$ cat src/rtl/fib_stepper.sv
`default_nettype none
// ============================================================================
// fib_stepper : Fibonacci stepper advanced by synchronized rising edges of tick_in.
// Define FIB_STEPPER_BCD_EN to add a sequential double-dabble BCD output.
// Revision    : 1.0
// ============================================================================
module fib_stepper #(
  parameter int WIDTH = 16,
  parameter bit WRAP  = 1'b1
) (
  input  logic             clk,
  input  logic             rst,
  input  logic             tick_in,
  input  logic             start,
  input  logic             hold,
  input  logic             clear,
  output logic [WIDTH-1:0] fib_out,
  output logic [5:0]       index,
  output logic             valid,
  output logic             overflow,
  output logic             busy,
  output logic             halted
`ifdef FIB_STEPPER_BCD_EN
  ,
  output logic [4*((WIDTH*3)/10+1)-1:0] bcd_out,
  output logic                          bcd_valid
`endif
);

  localparam logic [WIDTH-1:0] c_one = {{(WIDTH-1){1'b0}}, 1'b1};

  typedef enum logic [1:0] {
    IDLE = 2'd0,
    RUN  = 2'd1,
    HALT = 2'd2
  } state_t;

  logic       sync1_q, sync2_q, sync3_q;
  logic [2:0] arm_q;
  logic       step_w;

  state_t           state_q, state_d;
  logic [WIDTH-1:0] a_q, a_d, b_q, b_d;
  logic [5:0]       idx_q, idx_d;
  logic             novf_q, novf_d;
  logic             ovf_q, ovf_d;
  logic             valid_q, valid_d;
  logic             busy_q, halted_q;
  logic [WIDTH:0]   sum_w;

  // arm_q marks how many sync stages hold real samples of tick_in, so a tick
  // that is already high when reset releases cannot look like a fresh edge.
  always_ff @(posedge clk or posedge rst) begin
    if (rst) begin
      sync1_q <= 1'b0;
      sync2_q <= 1'b0;
      sync3_q <= 1'b0;
      arm_q   <= 3'b000;
    end else begin
      sync1_q <= tick_in;
      sync2_q <= sync1_q;
      sync3_q <= sync2_q;
      arm_q   <= {arm_q[1:0], 1'b1};
    end
  end

  assign step_w = sync2_q & ~sync3_q & arm_q[2];
  assign sum_w  = {1'b0, a_q} + {1'b0, b_q};

  always_comb begin
    state_d = state_q;
    a_d     = a_q;
    b_d     = b_q;
    idx_d   = idx_q;
    novf_d  = novf_q;
    ovf_d   = ovf_q;
    valid_d = 1'b0;
    if (clear) begin
      state_d = IDLE;
      a_d     = '0;
      b_d     = c_one;
      idx_d   = '0;
      novf_d  = 1'b0;
    end else begin
      case (state_q)
        IDLE, HALT: begin
          if (start) begin
            state_d = RUN;
            a_d     = '0;
            b_d     = c_one;
            idx_d   = '0;
            novf_d  = 1'b0;
            ovf_d   = 1'b0;
          end
        end
        RUN: begin
          if (step_w && !hold) begin
            if (novf_q) begin
              ovf_d = 1'b1;
              if (WRAP) begin
                a_d     = '0;
                b_d     = c_one;
                idx_d   = '0;
                novf_d  = 1'b0;
                valid_d = 1'b1;
              end else begin
                state_d = HALT;
              end
            end else begin
              a_d     = b_q;
              b_d     = sum_w[WIDTH-1:0];
              novf_d  = sum_w[WIDTH];
              idx_d   = idx_q + 6'd1;
              valid_d = 1'b1;
            end
          end
        end
        default: state_d = IDLE;
      endcase
    end
  end

  always_ff @(posedge clk or posedge rst) begin
    if (rst) begin
      state_q  <= IDLE;
      a_q      <= '0;
      b_q      <= c_one;
      idx_q    <= '0;
      novf_q   <= 1'b0;
      ovf_q    <= 1'b0;
      valid_q  <= 1'b0;
      busy_q   <= 1'b0;
      halted_q <= 1'b0;
    end else begin
      state_q  <= state_d;
      a_q      <= a_d;
      b_q      <= b_d;
      idx_q    <= idx_d;
      novf_q   <= novf_d;
      ovf_q    <= ovf_d;
      valid_q  <= valid_d;
      busy_q   <= (state_d == RUN);
      halted_q <= (state_d == HALT);
    end
  end

  assign fib_out  = a_q;
  assign index    = idx_q;
  assign valid    = valid_q;
  assign overflow = ovf_q;
  assign busy     = busy_q;
  assign halted   = halted_q;

`ifdef FIB_STEPPER_BCD_EN
  localparam int DIGITS = (WIDTH*3)/10 + 1;
  localparam int BCDW   = 4*DIGITS;

  logic [WIDTH-1:0] bin_q, bin_d;
  logic [BCDW-1:0]  acc_q, acc_d, adj_w, bcd_q, bcd_d;
  logic [5:0]       cnt_q, cnt_d;
  logic             bcdv_q, bcdv_d;

  always_comb begin
    adj_w = acc_q;
    for (int i = 0; i < DIGITS; i++) begin
      if (acc_q[4*i +: 4] >= 4'd5) adj_w[4*i +: 4] = acc_q[4*i +: 4] + 4'd3;
    end
  end

  // The accumulator's dropped MSB (always 0) refills the binary LSB; those
  // refill bits never reach the top of bin_q within WIDTH shifts.
  always_comb begin
    bin_d  = bin_q;
    acc_d  = acc_q;
    cnt_d  = cnt_q;
    bcd_d  = bcd_q;
    bcdv_d = 1'b0;
    if (valid_q) begin
      bin_d = a_q;
      acc_d = '0;
      cnt_d = 6'(WIDTH);
    end else if (cnt_q != 6'd0) begin
      acc_d = {adj_w[BCDW-2:0], bin_q[WIDTH-1]};
      bin_d = {bin_q[WIDTH-2:0], adj_w[BCDW-1]};
      cnt_d = cnt_q - 6'd1;
      if (cnt_q == 6'd1) begin
        bcd_d  = acc_d;
        bcdv_d = 1'b1;
      end
    end
  end

  always_ff @(posedge clk or posedge rst) begin
    if (rst) begin
      bin_q  <= '0;
      acc_q  <= '0;
      cnt_q  <= '0;
      bcd_q  <= '0;
      bcdv_q <= 1'b0;
    end else begin
      bin_q  <= bin_d;
      acc_q  <= acc_d;
      cnt_q  <= cnt_d;
      bcd_q  <= bcd_d;
      bcdv_q <= bcdv_d;
    end
  end

  assign bcd_out   = bcd_q;
  assign bcd_valid = bcdv_q;
`endif

endmodule
`default_nettype wire

$ cat config.mk
export PLATFORM = ihp-sg13g2
export DESIGN_NAME = fib_stepper
export DESIGN_NICKNAME = d
export VERILOG_FILES = /design/src/rtl/fib_stepper.sv
export SDC_FILE = /design/constraint.sdc
export NUM_CORES = 1
export LEC_CHECK = 0
export ABC_AREA = 1
export ABC_CLOCK_PERIOD_IN_PS = 2100
export BUFFER_PORTS_ARGS = -buffer_cell sg13g2_buf_2
export CELL_PAD_IN_SITES_DETAIL_PLACEMENT = 0
export CELL_PAD_IN_SITES_GLOBAL_PLACEMENT = 1
export CORE_UTILIZATION = 35
export CTS_BUF_LIST = sg13g2_buf_2
export CTS_CLUSTER_DIAMETER = 30
export DETAILED_ROUTE_END_ITERATION = 8
export PLACE_DENSITY = 0.63
export SKIP_LAST_GASP = 1
export SYNTH_ARGS = -nofsm -noshare
export SYNTH_HDL_FRONTEND = slang
export SYNTH_SLANG_ARGS = --single-unit
$ cat constraint.sdc
create_clock -name clk -period 2.1 [get_ports clk]
set_clock_uncertainty 0.1 [all_clocks]
set_input_delay 0 -clock clk [delete_from_list [all_inputs] [get_ports clk]]
set_output_delay 0 -clock clk [all_outputs]
set_load 0.05 [all_outputs]
Yosys cells after proc, flatten, opt, wreduce, memory -nomap -nowiden --
Index checks and enable logic that the tools add are counted.
Storage, ports and cells: bits in registers 51, bits in latches 0, RAM bits 0, ROM bits 0, bits of input ports 6, output and inout bits 26, word-level logic and storage cells 65, memories kept 0
Cells by class: add/subtract/negate cells 2, $mul 0, divide/modulo/power cells 0, magnitude comparators 0, equal/unequal tests 9, shift operators 0, multiplexer cells 29, bitwise logic cells 4, reductions and logical operators 8
Operators with widths (count):
- 2-to-1 mux 16 bit | 8
- case mux 16 bit (2 select lines) | 2
- 2-to-1 mux 6 bit | 4
- adder 16 x 16 -> 17 bit | 1
- case mux 6 bit (2 select lines) | 1
- 2-to-1 mux 1 bit | 9
- adder 6 x 1 -> 6 bit (second input constant) | 1
- inequality test 2 bit (second input constant) | 3
- inequality test 3 bit (second input constant) | 2
- AND reduction 5 bit | 1
- == test 2 x 1 -> 1 bit (second input constant) | 2
- == test 2 bit (second input constant) | 2
- 2-to-1 mux 2 bit | 2
- case mux 1 bit (2 select lines) | 2
- case mux 2 bit (2 select lines) | 1
- AND reduction 3 bit | 1
- nonzero test 3 bit | 1
- bitwise AND 1 bit | 2
- zero test 2 bit | 1
- NOT 1 bit | 2
- nonzero test 2 bit | 1
- OR reduction 2 bit | 1
- logical AND 1 bit | 1
- zero test 1 bit | 1

Logic depth before layout (Yosys ltp) --
Gate-level depths: netlist of the first run.
depth in word-level cells 7, gate-level depth with buffers 21, gate-level depth less buffers 21

Worst setup path before layout of the first run --
Ideal clock, no wire load.
path kind register to register, start register a_q[0], in the netlist fib_out[0], end register novf_q, library setup time 0.117 ns, arrival time 1.572 ns, data required time 1.883 ns, setup slack 0.311 ns, cell stages (with the launch flop) 21, buffers on the path 0, clock period less this slack 1.789 ns, cells stage by stage dfrbpq_1 -> nand2_2 -> o21ai_1 -> nand2_2 -> nand2_2 -> nand2_2 -> nand3_1 -> nand3_1 -> nand2_1 -> nand2b_2 -> nand2b_2 -> nand3b_1 -> nand2b_2 -> nand3_1 -> nand2b_2 -> nand2_2 -> nand2_1 -> nand2_2 -> nand2b_2 -> nand2_1 -> nand2_1
On the way: longest elaborated chain between the ends 5
Ends and longest elaborated chain:
- start, declared | line 43 | logic [WIDTH-1:0] a_q, a_d, b_q, b_d;
- start signal, assigned | line 126 | a_q <= '0;
- start signal, assigned | line 136 | a_q <= a_d;
- adder 16 x 16 -> 17 bit | line 68 | assign sum_w = {1'b0, a_q} + {1'b0, b_q};
- 2-to-1 mux 1 bit | line 98 | if (novf_q) begin
- 2-to-1 mux 1 bit | line 97 | if (step_w && !hold) begin
- case mux 1 bit (2 select lines) | line 85 | case (state_q)
- 2-to-1 mux 1 bit | line 78 | if (clear) begin
- end signal, assigned | line 139 | novf_q <= novf_d;
- end, declared | line 45 | logic novf_q, novf_d;
No other way between the ends. The select of a mux whose other input is x is not followed. A chain may end at the register's enable or synchronous reset.

Final worst setup path of the first run --
start register a_q[0], in the netlist fib_out[0], end register b_q[15]
On the way: longest elaborated chain between the ends 5
Ends and longest elaborated chain:
- adder 16 x 16 -> 17 bit | line 68
- 2-to-1 mux 16 bit | line 98
- 2-to-1 mux 16 bit | line 97
- case mux 16 bit (2 select lines) | line 85
- 2-to-1 mux 16 bit | line 78
- end signal, assigned | line 127 | b_q <= c_one;
- end, declared | line 43
No other way between the ends. The select of a mux whose other input is x is not followed.

==> metrics, run 1 <==
Tcrit/Tclk final 87.1%; CTS tree built; antenna cells 0; Multi-input gate area 0.00185 sq mm; total gr overflow 0; max-fanout violation count 0; Initial Util 36.8%; antenna-violating nets left 0; syn_area_per_cell 14.3 sq um; die area 0.0223 sq mm; Final Setup Violations 0; Yosys cell types 24; PostCTS Resize Cnt 0; filler cell count 803; max_cap viols 0; FF+latch area 0.00240 sq mm; initial antenna violation count 0; clk slew on worst S/H paths 0.08 ns; Area Growth Syn to Fin 12.7%; gpl congestion 0.465; commonest cells after routing, fill and taps aside nand2_1 (68), inv_1 (56), dfrbpq_1 (49); First-pass DRT Iterations 4; Clock Latency Late Sink 0.27 ns; commonest non-fill, non-tap cell in the layout nand2_1; Layout Nets 387; final setup TNS 0 ns; via count 2086; number of vias per cell 5.40; RSZ-0062 raised after global routing false; Iter 0 DRT Violations 107; dpl ws 0.275 ns; post-DP HPWL 5.91 mm; Metal2 WL 4.14 mm; final wirelength 7.89 mm; Yosys warnings 1; Netlist Area Pre-Place 0.00458 sq mm; drc violations 0; GRT Util Overall 5.19%; Leakage 0.474 uW; Slew HR 91.0%; vias in the first global route 2231; HP Class input port to register; io pins 32; Fin. Hold Viols 0; Fmax achieved 546 MHz; Syn Inst Count 320; status complete, no violations; CTS Buffer Depth 2; CTS sink cnt 49; Util after Layout 41.4%; share of layout cells above drive strength 1 15.0%; Metal4 Routed Length 71 microns; sequential share of the synthesized area 52.4%; DR WL Metal3 3.68 mm; post-synthesis net count 326; Die Span Y 149 microns; VDD IR-drop max 5280 uV; worst setup margin 0.270 ns; Worst setup SP type register; worst slew pin tran 0.225 ns; CP Class register to register; PortBufs 31; routed len/inst 20.4 microns; Pwr Density 330 mW/mm^2; htree depth 3; CP endpoint kind register; WP data arrival 1.88 ns; Num CTS Buffers 9; core area 0.0125 sq mm; min Tclk post-route 1.83 ns; die width 149 microns; Crit path required time 2.15 ns; Root Driver buf_2; first-pass GRT wire length 13.0 mm; fin. max-slew vios 0; Core Rows 29; CP max FO 4; largest net degree at the start of global routing 9; Tapcell Cnt 0; Synth Register Bits 49
-- per-layer routing --
layer | track usage, % | part of all wire, % | vias up
Metal3 | 8.60 | 47 | 13
Metal2 | 12.6 | 52 | 903
Metal4 | 0 | 0.90 | 0
Metal5 | 0 | 0 | -
Metal1 | - | - | 1170
-- worst max-delay path, stage by stage (launching register included) --
cell and delay (ns):
dfrbpq_1 0.24, nand2_2 0.09, o21ai_1 0.14, nand2_2 0.08, nand2_2 0.05, nand2_2 0.06
nand3_1 0.06, nand3_1 0.12, nand2_1 0.07, nand3_1 0.11, nand2_1 0.07, nand3_1 0.09
nand2_2 0.06, nand2_2 0.05, nand2_2 0.04, nand3_1 0.10, nand3_1 0.06, nand3_1 0.09
nand2_1 0.04
-- logic make-up after synthesis --
family	share of synthesized area, %
xor gates and xnor gates	0.633
DFF	52.4
AOI/OAI and AO/OA	11.6
other	0.158
and+or+nand+nor	28.1
buffers and inverters	7.16
-- where the power goes --
part	switching, uW	internal [uW]	total (uW)
combinational	84.4	33.2	118
sequential	11.6	1270	1280
clock	208	95.4	304
total	304	1400	1700
-- path summary, 6_finish.rpt --
check                      slack (ns)       start  cells after the start    endpoint
setup reg to reg                 0.27  fib_out[0]                     18     b_q[15]
min in group asynchronous        0.35         rst                      3  fib_out[2]
hold / removal                   0.05        hold                      8    overflow
hold reg to reg                  0.10     sync1_q                      0     sync2_q
setup / recovery                 0.27  fib_out[0]                     18     b_q[15]
max in group asynchronous        0.94         rst                      6     b_q[12]
-- metrics by stage --
| stage | area, sq um | total power, uW | hold slack [ns] | cells |
|---|---|---|---|---|
| 6_report | 5170 | 1700 | 0.0510 | 386 |
| 5_1_grt | 5170 | 1770 | 0.0500 | 386 |
| 4_1_cts | 5170 | 1720 | 0.0403 | 386 |
| 3_5_place_dp | 4960 | 1430 | -0.00877 | 365 |
| 3_3_place_gp | 4960 | 1430 | -0.00918 | 365 |
| 2_1_floorplan | 4580 | 1380 | -0.0678 | 320 |
-- final cells by class --
| cell class | count | share of cell area, % |
|---|---|---|
| inverters | 50 | 5.37 |
| clock buffers | 9 | 1.58 |
| flip-flops and latches | 49 | 46.5 |
| multi-input cells | 214 | 35.8 |
| clock inverters | 7 | 0.738 |
| repair buffers | 56 | 9.91 |
| tie cells | 1 | 0.140 |
-- sequential cells by signal (all words and copies together), names as in the netlist --
name	flops
arm_q	3
b_q	16
fib_out	16
halted	1
index	6
novf_q	1
overflow	1
state_q	1
sync1_q	1
sync2_q	1
sync3_q	1
valid	1
-- synthesized netlist by cell type --
| library cell | number | share of area [%] |
|---|---|---|
| nand2_1 | 68 | 11 |
| dfrbpq_1 | 49 | 52 |
| inv_1 | 49 | 5.8 |
| o21ai_1 | 39 | 7.7 |
| nor2_1 | 29 | 4.6 |
| nand3_1 | 18 | 3.6 |
| a21oi_1 | 17 | 3.4 |
| nand2_2 | 9 | 2.1 |
| nand2b_1 | 9 | 1.8 |
| buf_1 | 5 | 0.79 |
| nand2b_2 | 5 | 1.6 |
| nand3b_1 | 5 | 1.4 |
| nor2b_1 | 3 | 0.59 |
| and2_1 | 2 | 0.40 |
| nand4_1 | 2 | 0.47 |
| nor3_1 | 2 | 0.40 |
| xor2_1 | 2 | 0.63 |
| a21o_1 | 1 | 0.28 |
| a22oi_1 | 1 | 0.24 |
| buf_4 | 1 | 0.32 |
| inv_4 | 1 | 0.24 |
| nor2_2 | 1 | 0.24 |
| or2_1 | 1 | 0.20 |
| tiehi | 1 | 0.16 |
-- what timing repair did --
| action | in CTS | in global routing |
|---|---|---|
| endpoints found under the hold margin | 9 | 0 |
| setup buffers | 0 | 0 |
| hold buffers | 5 | 0 |
No activity file was read; power rests on OpenSTA's default activity.
==> inputs of run 2 (changes only) <==
--- a/config.mk
+++ b/config.mk
@@ -5,8 +5,7 @@
 export SDC_FILE = /design/constraint.sdc
 export NUM_CORES = 1
 export LEC_CHECK = 0
-export ABC_AREA = 1
-export ABC_CLOCK_PERIOD_IN_PS = 2100
+export ABC_CLOCK_PERIOD_IN_PS = 2050
 export BUFFER_PORTS_ARGS = -buffer_cell sg13g2_buf_2
 export CELL_PAD_IN_SITES_DETAIL_PLACEMENT = 0
 export CELL_PAD_IN_SITES_GLOBAL_PLACEMENT = 1
@@ -14,7 +13,7 @@
 export CTS_BUF_LIST = sg13g2_buf_2
 export CTS_CLUSTER_DIAMETER = 30
 export DETAILED_ROUTE_END_ITERATION = 8
-export PLACE_DENSITY = 0.63
+export PLACE_DENSITY = 0.62
 export SKIP_LAST_GASP = 1
 export SYNTH_ARGS = -nofsm -noshare
 export SYNTH_HDL_FRONTEND = slang
==> constraint.sdc (replaced) <==
create_clock -name clk -period 2.05 [get_ports clk]
set_clock_uncertainty 0.1 [all_clocks]
set_input_delay 0 -clock clk [delete_from_list [all_inputs] [get_ports clk]]
set_output_delay 0 -clock clk [all_outputs]
set_load 0.05 [all_outputs]
==> run 2 against run 1 <==
Worst setup slack got worse by 0.054 ns. First-iteration DRC count decreased by 13%. Clock-buffer cell count unchanged. Power is 1.5% lower. Highest routed layer unchanged.
==> metrics, run 2 <==
status complete, no violations (unchanged); R2R Path End b_q[14] (was b_q[15]); CTS Buffer Depth 2 (unchanged); VDD IR-drop max 4210 uV (was 5280 uV); Core Rows 30 (was 29); Final Setup Violations 0 (unchanged); Netlist Area Pre-Place 0.00478 sq mm (was 0.00458 sq mm); worst slew pin tran 0.294 ns (was 0.225 ns); Fmax achieved 545 MHz (was 546 MHz); CTS sink cnt 49 (unchanged); Clock Latency Late Sink 0.27 ns (about the same); fin. max-slew vios 0 (unchanged); antenna cells 0 (unchanged); largest net degree at the start of global routing 9 (unchanged); RSZ-0062 raised after global routing false (unchanged); worst setup margin 0.216 ns (was 0.270 ns); routed len/inst 22.1 microns (was 20.4 microns); die width 152 microns (was 149 microns); Hold Startpoint tick_in (was hold); Num CTS Buffers 9 (unchanged); post-synth top area share 50.2% (was 52.4%); post-DP HPWL 6.26 mm (was 5.91 mm); Layout Nets 378 (was 387); CP peak stage delay 0.21 ns (was 0.24 ns); total power 1680 uW (was 1700 uW); Leakage 0.505 uW (was 0.474 uW); post-synthesis net count 310 (was 326); Synth Register Bits 49 (unchanged); dpl ws 0.0584 ns (was 0.275 ns); Synth area leaders dfrbpq_1 (50%), o21ai_1 (7.8%), a22oi_1 (4.8%), nand2_1 (4.7%), a21o_1 (3.5%) (was dfrbpq_1 (52%), nand2_1 (11%), o21ai_1 (7.7%), inv_1 (5.8%), nor2_1 (4.6%)); worst r2r path cells 10 (was 18); Iter 0 DRT Violations 93 (was 107); CP endpoint kind register (unchanged); Initial Util 36.3% (was 36.8%); Crit path buffers/inverters 0 (unchanged); Worst setup SP type register (unchanged); filler cell count 827 (was 803); GRT Util Overall 5.11% (was 5.19%); min Tclk post-route 1.83 ns (about the same); Syn Inst Count 304 (was 320); filler-free cell count of the finished design 377 (was 386); PortBufs 31 (unchanged); Synth Flop Type dfrbpq_1 (unchanged); via count 2227 (was 2086); CP top delay family compound AO/OA/AOI/OAI gates (was simple AND/OR/NAND/NOR gates); worst r2r src b_q[0] (was fib_out[0]); final setup TNS 0 ns (unchanged); Tcrit/Tclk final 89.4% (was 87.1%); commonest cells after routing, fill and taps aside dfrbpq_1 (48), buf_2 (43), o21ai_1 (41) (was nand2_1 (68), inv_1 (56), dfrbpq_1 (49)); Tapcell Cnt 0 (unchanged); Yosys cell types 32 (was 24); final wirelength 8.34 mm (was 7.89 mm); first-pass GRT wire length 13.6 mm (was 13.0 mm); Yosys warnings 1 (unchanged); max-fanout violation count 0 (unchanged); Slew HR 88.3% (was 91.0%); initial antenna violation count 0 (unchanged); Post-synth top cells dfrbpq_1 (49), o21ai_1 (41), nand2_1 (31) (was nand2_1 (68), dfrbpq_1 (49), inv_1 (49)); Hold Path End sync1_q (was overflow); Area Growth Syn to Fin 14.0% (was 12.7%); number of vias per cell 5.91 (was 5.40); share of layout cells above drive strength 1 14.6% (was 15.0%); io pins 32 (unchanged); die area 0.0231 sq mm (was 0.0223 sq mm); CTS tree built (unchanged); post-synth top area cell dfrbpq_1 (unchanged); drc violations 0 (unchanged); antenna-violating nets left 0 (unchanged); worst-path cell chain nand2b_2 > o21ai_1 > a21o_2 > a22oi_1 > nor3_2 > a21o_1 > nand3_1 > o21ai_1 > a221oi_1 > or4_1 (was nand2_2 > o21ai_1 > nand2_2 > nand2_2 > nand2_2 > nand3_1 > nand3_1 > nand2_1 > nand3_1 > nand2_1 > nand3_1 > nand2_2 > nand2_2 > nand2_2 > nand3_1 > nand3_1 > nand3_1 > nand2_1); WHS Path Cells 2 (was 8); CP max FO 4 (unchanged); Fin. Hold Viols 0 (unchanged); commonest non-fill, non-tap cell in the layout dfrbpq_1 (was nand2_1); First-pass DRT Iterations 4 (unchanged); htree depth 3 (unchanged); Root Driver buf_2 (unchanged); most common cell in the netlist dfrbpq_1 (was nand2_1); HP Class input port to register (unchanged); flop2flop setup slack 0.22 ns (was 0.27 ns); most used cell, CP o21ai_1; gpl congestion 0.469 (was 0.465); core area 0.0132 sq mm (was 0.0125 sq mm); syn_area_per_cell 15.7 sq um (was 14.3 sq um); slowest stage cell, crit path dfrbpq_1 (unchanged); WP data arrival 1.88 ns (about the same); total gr overflow 0 (unchanged); vias in the first global route 2267 (was 2231); Crit path required time 2.10 ns (was 2.15 ns); Die Span Y 152 microns (was 149 microns); sequential share of the synthesized area 50.2% (was 52.4%); clk slew on worst S/H paths 0.07 ns (was 0.08 ns); Placed Cells 350 (was 365); Pwr Density 308 mW/mm^2 (was 330 mW/mm^2); max_cap viols 0 (unchanged); CP Class register to register (unchanged)
run 2: cell count changes after synthesis, moves of 4 or more:
cell | before | now
a21o_1 | 1 | 13
nor2_1 | 29 | 16
nand3_1 | 18 | 11
nand2b_2 | 5 | 1
xor2_1 | 2 | 9
and3_1 | 0 | 4
nand2_2 | 9 | 0
nor3_1 | 2 | 7
inv_1 | 49 | 28
buf_1 | 5 | 10
xnor2_1 | 0 | 4
nand2_1 | 68 | 31
a22oi_1 | 1 | 21
run 2: per-stage QoR:
| step | hold slack [ns] | utilization, % | cell area (sq um) |
|---|---|---|---|
| global placement | -0.00847 | 39.4 | 5190 |
| floorplan | -0.0678 | - | 4780 |
| CTS | 0.0796 | 41.1 | 5410 |
| global route | 0.0423 | 41.3 | 5450 |
| detailed placement | -0.00779 | 39.4 | 5190 |
| finish | 0.0930 | 41.3 | 5450 |
run 2: report_power, final:
| part | switching, uW | internal, uW |
|---|---|---|
| Combinational | 52.8 | 28.5 |
| Sequential | 3.83 | 1280 |
| Clock | 213 | 97.6 |
| Total | 269 | 1410 |
run 2: final cells by class:
| type | instances | area [sq um] | area share [%] |
|---|---|---|---|
| Clock inverter | 7 | 38.1 | 0.700 |
| Multi-Input combinational cell | 216 | 2150 | 39.4 |
| Timing Repair Buffer | 67 | 619 | 11.4 |
| Tie cell | 1 | 7.26 | 0.133 |
| Clock buffer | 9 | 81.6 | 1.50 |
| Inverter | 28 | 152 | 2.80 |
| Sequential cell | 49 | 2400 | 44.1 |
run 2: logic make-up after synthesis:
family	after synthesis	share of synthesized area, %
AND/OR/NAND/NOR	110	21.1
AO/OA/AOI/OAI	93	19.9
flip-flops	49	50.2
buffers and inverters	38	4.71
XOR/XNOR	13	3.95
other	1	0.152
run 2: worst register-to-register path, stage by stage, from the launching register on:
cell	delay [ns]
dfrbpq_1	0.21
nand2b_2	0.13
o21ai_1	0.14
a21o_2	0.15
a22oi_1	0.08
nor3_2	0.12
a21o_1	0.11
nand3_1	0.14
o21ai_1	0.19
a221oi_1	0.12
or4_1	0.21
run 2: how the worst max path moves through the flow:
stage	depth (start not counted)	to	start
after floorplan	10	b_q[14]	fib_out[0]
after global placement	10	b_q[14]	b_q[0]
after detailed placement	10	b_q[14]	b_q[0]
after CTS	10	b_q[14]	b_q[0]
after global routing	10	b_q[14]	b_q[0]
final	10	b_q[14]	b_q[0]
run 2: per-layer routing:
metal	global-route usage (%)	routed length, microns
Metal5	0	0
Metal4	0	56
Metal3	8.75	3950
Metal2	12.1	4330
run 2: what timing repair did:
| action | 4_1_cts | 5_1_grt |
|---|---|---|
| hold buffers | 6 | 0 |
| resized for setup | 0 | 1 |
| endpoints found under the hold margin | 8 | 0 |
| endpoints found under the setup margin | 0 | 1 |
| setup buffers | 0 | 5 |
==> inputs of run 3 (changes only) <==
--- a/config.mk
+++ b/config.mk
@@ -5,15 +5,17 @@
 export SDC_FILE = /design/constraint.sdc
 export NUM_CORES = 1
 export LEC_CHECK = 0
+export ABC_AREA = 1
 export ABC_CLOCK_PERIOD_IN_PS = 2050
 export BUFFER_PORTS_ARGS = -buffer_cell sg13g2_buf_2
 export CELL_PAD_IN_SITES_DETAIL_PLACEMENT = 0
 export CELL_PAD_IN_SITES_GLOBAL_PLACEMENT = 1
+export CORE_MARGIN = 20
 export CORE_UTILIZATION = 35
 export CTS_BUF_LIST = sg13g2_buf_2
 export CTS_CLUSTER_DIAMETER = 30
 export DETAILED_ROUTE_END_ITERATION = 8
-export PLACE_DENSITY = 0.62
+export PLACE_DENSITY = 0.63
 export SKIP_LAST_GASP = 1
 export SYNTH_ARGS = -nofsm -noshare
 export SYNTH_HDL_FRONTEND = slang
==> run 3 against run 2 <==
Critical path depth grew 11. Sequential power hardly changed. Power is 3.8% higher. Clock-buffer cell count unchanged. Flip-flop and latch count did not move. Largest cell class unchanged.
==> metrics, run 3 (synthesis results as in run 1) <==
Fmax achieved 558 MHz (was 545 MHz); Die Span Y 154 microns (was 152 microns); routed len/inst 19.8 microns (was 22.1 microns); FF+latch area 0.00240 sq mm (about the same); Final Cell Area 0.00521 sq mm (was 0.00545 sq mm); Initial Util 36.6% (was 36.3%); GRT Util Overall 4.76% (was 5.11%); die area 0.0239 sq mm (was 0.0231 sq mm); via count 2111 (was 2227); worst-path cell chain inv_4 > nand2_2 > o21ai_1 > nand2_2 > nand2_2 > nand2_2 > nand3_1 > nand3_1 > nand2_1 > nand2b_2 > nand2b_2 > nand3b_1 > nand2b_2 > nand3_1 > nand2b_2 > nand2_2 > nand2_1 > nand2_2 > nand2b_2 > nand2_1 > nand2_1 (was nand2b_2 > o21ai_1 > a21o_2 > a22oi_1 > nor3_2 > a21o_1 > nand3_1 > o21ai_1 > a221oi_1 > or4_1); share of layout cells above drive strength 1 14.8% (was 14.6%); die width 154 microns (was 152 microns); total gr overflow 0 (unchanged); CP endpoint kind register (unchanged); CP Class register to register (unchanged); io pins 32 (unchanged); worst setup margin 0.258 ns (was 0.216 ns); Tcrit/Tclk final 87.4% (was 89.4%); antenna cells 0 (unchanged); vias in the first global route 2179 (was 2267); slowest stage cell, crit path dfrbpq_2 (was dfrbpq_1); Fin. Hold Viols 0 (unchanged); max_cap viols 0 (unchanged); status complete, no violations (unchanged); R2R Path End novf_q (was b_q[14]); most used cell, CP nand2_2 (was o21ai_1); First-pass DRT Iterations 4 (unchanged); flop2flop setup slack 0.26 ns (was 0.22 ns); worst r2r src b_q[0] (unchanged); RSZ-0062 raised after global routing false (unchanged); WHS Path Cells 7 (was 2); Crit path required time 2.11 ns (was 2.10 ns); Clock Latency Late Sink 0.27 ns (about the same); htree depth 3 (unchanged); Multi-input gate area 0.00185 sq mm (was 0.00215 sq mm); final setup TNS 0 ns (unchanged); Num CTS Buffers 9 (unchanged); worst slew pin tran 0.225 ns (was 0.294 ns); WP data arrival 1.85 ns (was 1.88 ns); final wirelength 7.77 mm (was 8.34 mm); Iter 0 DRT Violations 53 (was 93); placed cell area 0.00498 sq mm (was 0.00519 sq mm); Util after Layout 41.6% (was 41.3%); first-pass GRT wire length 12.9 mm (was 13.6 mm); Area Growth Syn to Fin 13.6% (was 14.0%); fin. max-slew vios 0 (unchanged); largest net degree at the start of global routing 9 (unchanged); clk slew on worst S/H paths 0.08 ns (was 0.07 ns); Core Rows 29 (was 30); CTS Buffer Depth 2 (unchanged); commonest non-fill, non-tap cell in the layout nand2_1 (was dfrbpq_1); commonest cells after routing, fill and taps aside nand2_1 (68), inv_1 (56), dfrbpq_1 (47) (was dfrbpq_1 (48), buf_2 (43), o21ai_1 (41)); total power 1740 uW (was 1680 uW); HP Class input port to register (unchanged); min Tclk post-route 1.79 ns (was 1.83 ns); Final Setup Violations 0 (unchanged); Tapcell Cnt 0 (unchanged); core area 0.0125 sq mm (was 0.0132 sq mm); CP peak stage delay 0.21 ns (about the same); Worst setup SP type register (unchanged); post-DP HPWL 6.14 mm (was 6.26 mm); PortBufs 31 (unchanged); Hold Path End overflow (was sync1_q); Root Driver buf_2 (unchanged); max-fanout violation count 0 (unchanged); Slew HR 91.0% (was 88.3%); VDD IR-drop max 1950 uV (was 4210 uV); initial antenna violation count 0 (unchanged); Pwr Density 335 mW/mm^2 (was 308 mW/mm^2); number of vias per cell 5.39 (was 5.91); Hold Startpoint hold (was tick_in); dpl ws 0.229 ns (was 0.0584 ns); Leakage 0.474 uW (was 0.505 uW); worst r2r path cells 21 (was 10); filler cell count 804 (was 827); CP max FO 4 (unchanged); drc violations 0 (unchanged); Layout Nets 393 (was 378); gpl congestion 0.475 (was 0.469); CTS tree built (unchanged); antenna-violating nets left 0 (unchanged); CTS sink cnt 49 (unchanged)
-- run 3: changes by cell type in the layout (fill, tap and decap cells not counted), moves of 7 or more --
| cell | before | now |
|---|---|---|
| a22oi_1 | 21 | 1 |
| xor2_1 | 9 | 2 |
| nand2_1 | 31 | 68 |
| nor2_1 | 16 | 29 |
| a21o_1 | 13 | 1 |
| nand2_2 | 0 | 9 |
| nand3_1 | 11 | 18 |
| inv_1 | 35 | 56 |
-- run 3: timing repair --
| item | in CTS | in global routing |
|---|---|---|
| endpoints found under the hold margin | 11 | 0 |
| resized for setup | 0 | 2 |
| setup buffers | 0 | 3 |
| endpoints found under the setup margin | 0 | 3 |
| hold buffers | 5 | 0 |
-- run 3: report_power, final --
group,switching (uW),internal (uW)
Clock,208,97.5
Combinational,86.6,34.5
Sequential,11.3,1300
-- run 3: worst max-delay path by stage --
| stage | startpoint | endpoint | slack (ns) | cells past startpoint |
|---|---|---|---|---|
| 2_1_floorplan | fib_out[0] | novf_q | 0.26 | 20 |
| 3_3_place_gp | fib_out[0] | novf_q | 0.29 | 20 |
| 3_5_place_dp | fib_out[0] | novf_q | 0.23 | 20 |
| 4_1_cts | fib_out[0] | novf_q | 0.21 | 20 |
| 5_1_grt | fib_out[0] | novf_q | 0.002 | 20 |
| 6_report | b_q[0] | novf_q | 0.26 | 21 |
-- run 3: layout make-up --
type,instances,share of cell area (%)
repair buffers,62,10.6
clock buffers,9,1.57
clock inverters,7,0.731
multi-input cells,214,35.5
inverters,50,5.33
flip-flops and latches,49,46.2
tie cells,1,0.139
-- run 3: per-layer routing --
layer,GRT usage (%),up-vias,routed length (microns)
Metal1,-,1185,-
Metal2,11.6,916,4270
Metal3,7.84,10,3460
Metal4,0,0,37
Metal5,0,-,0
-- run 3: critical path, delay by kind of cell, from the launching register on --
kind,cells,cell delay [ns]
simple gates,19,1.19
flops,1,0.21
compound gates,1,0.14
buf+inv,1,0.03
-- run 3: through the flow --
step / hold slack, ns / instances
finish: 0.0310 / 392
global route: 0.0209 / 392
CTS: 0.0179 / 389
detailed placement: -0.00846 / 368
global placement: -0.00742 / 368
floorplan: -0.0678 / 320
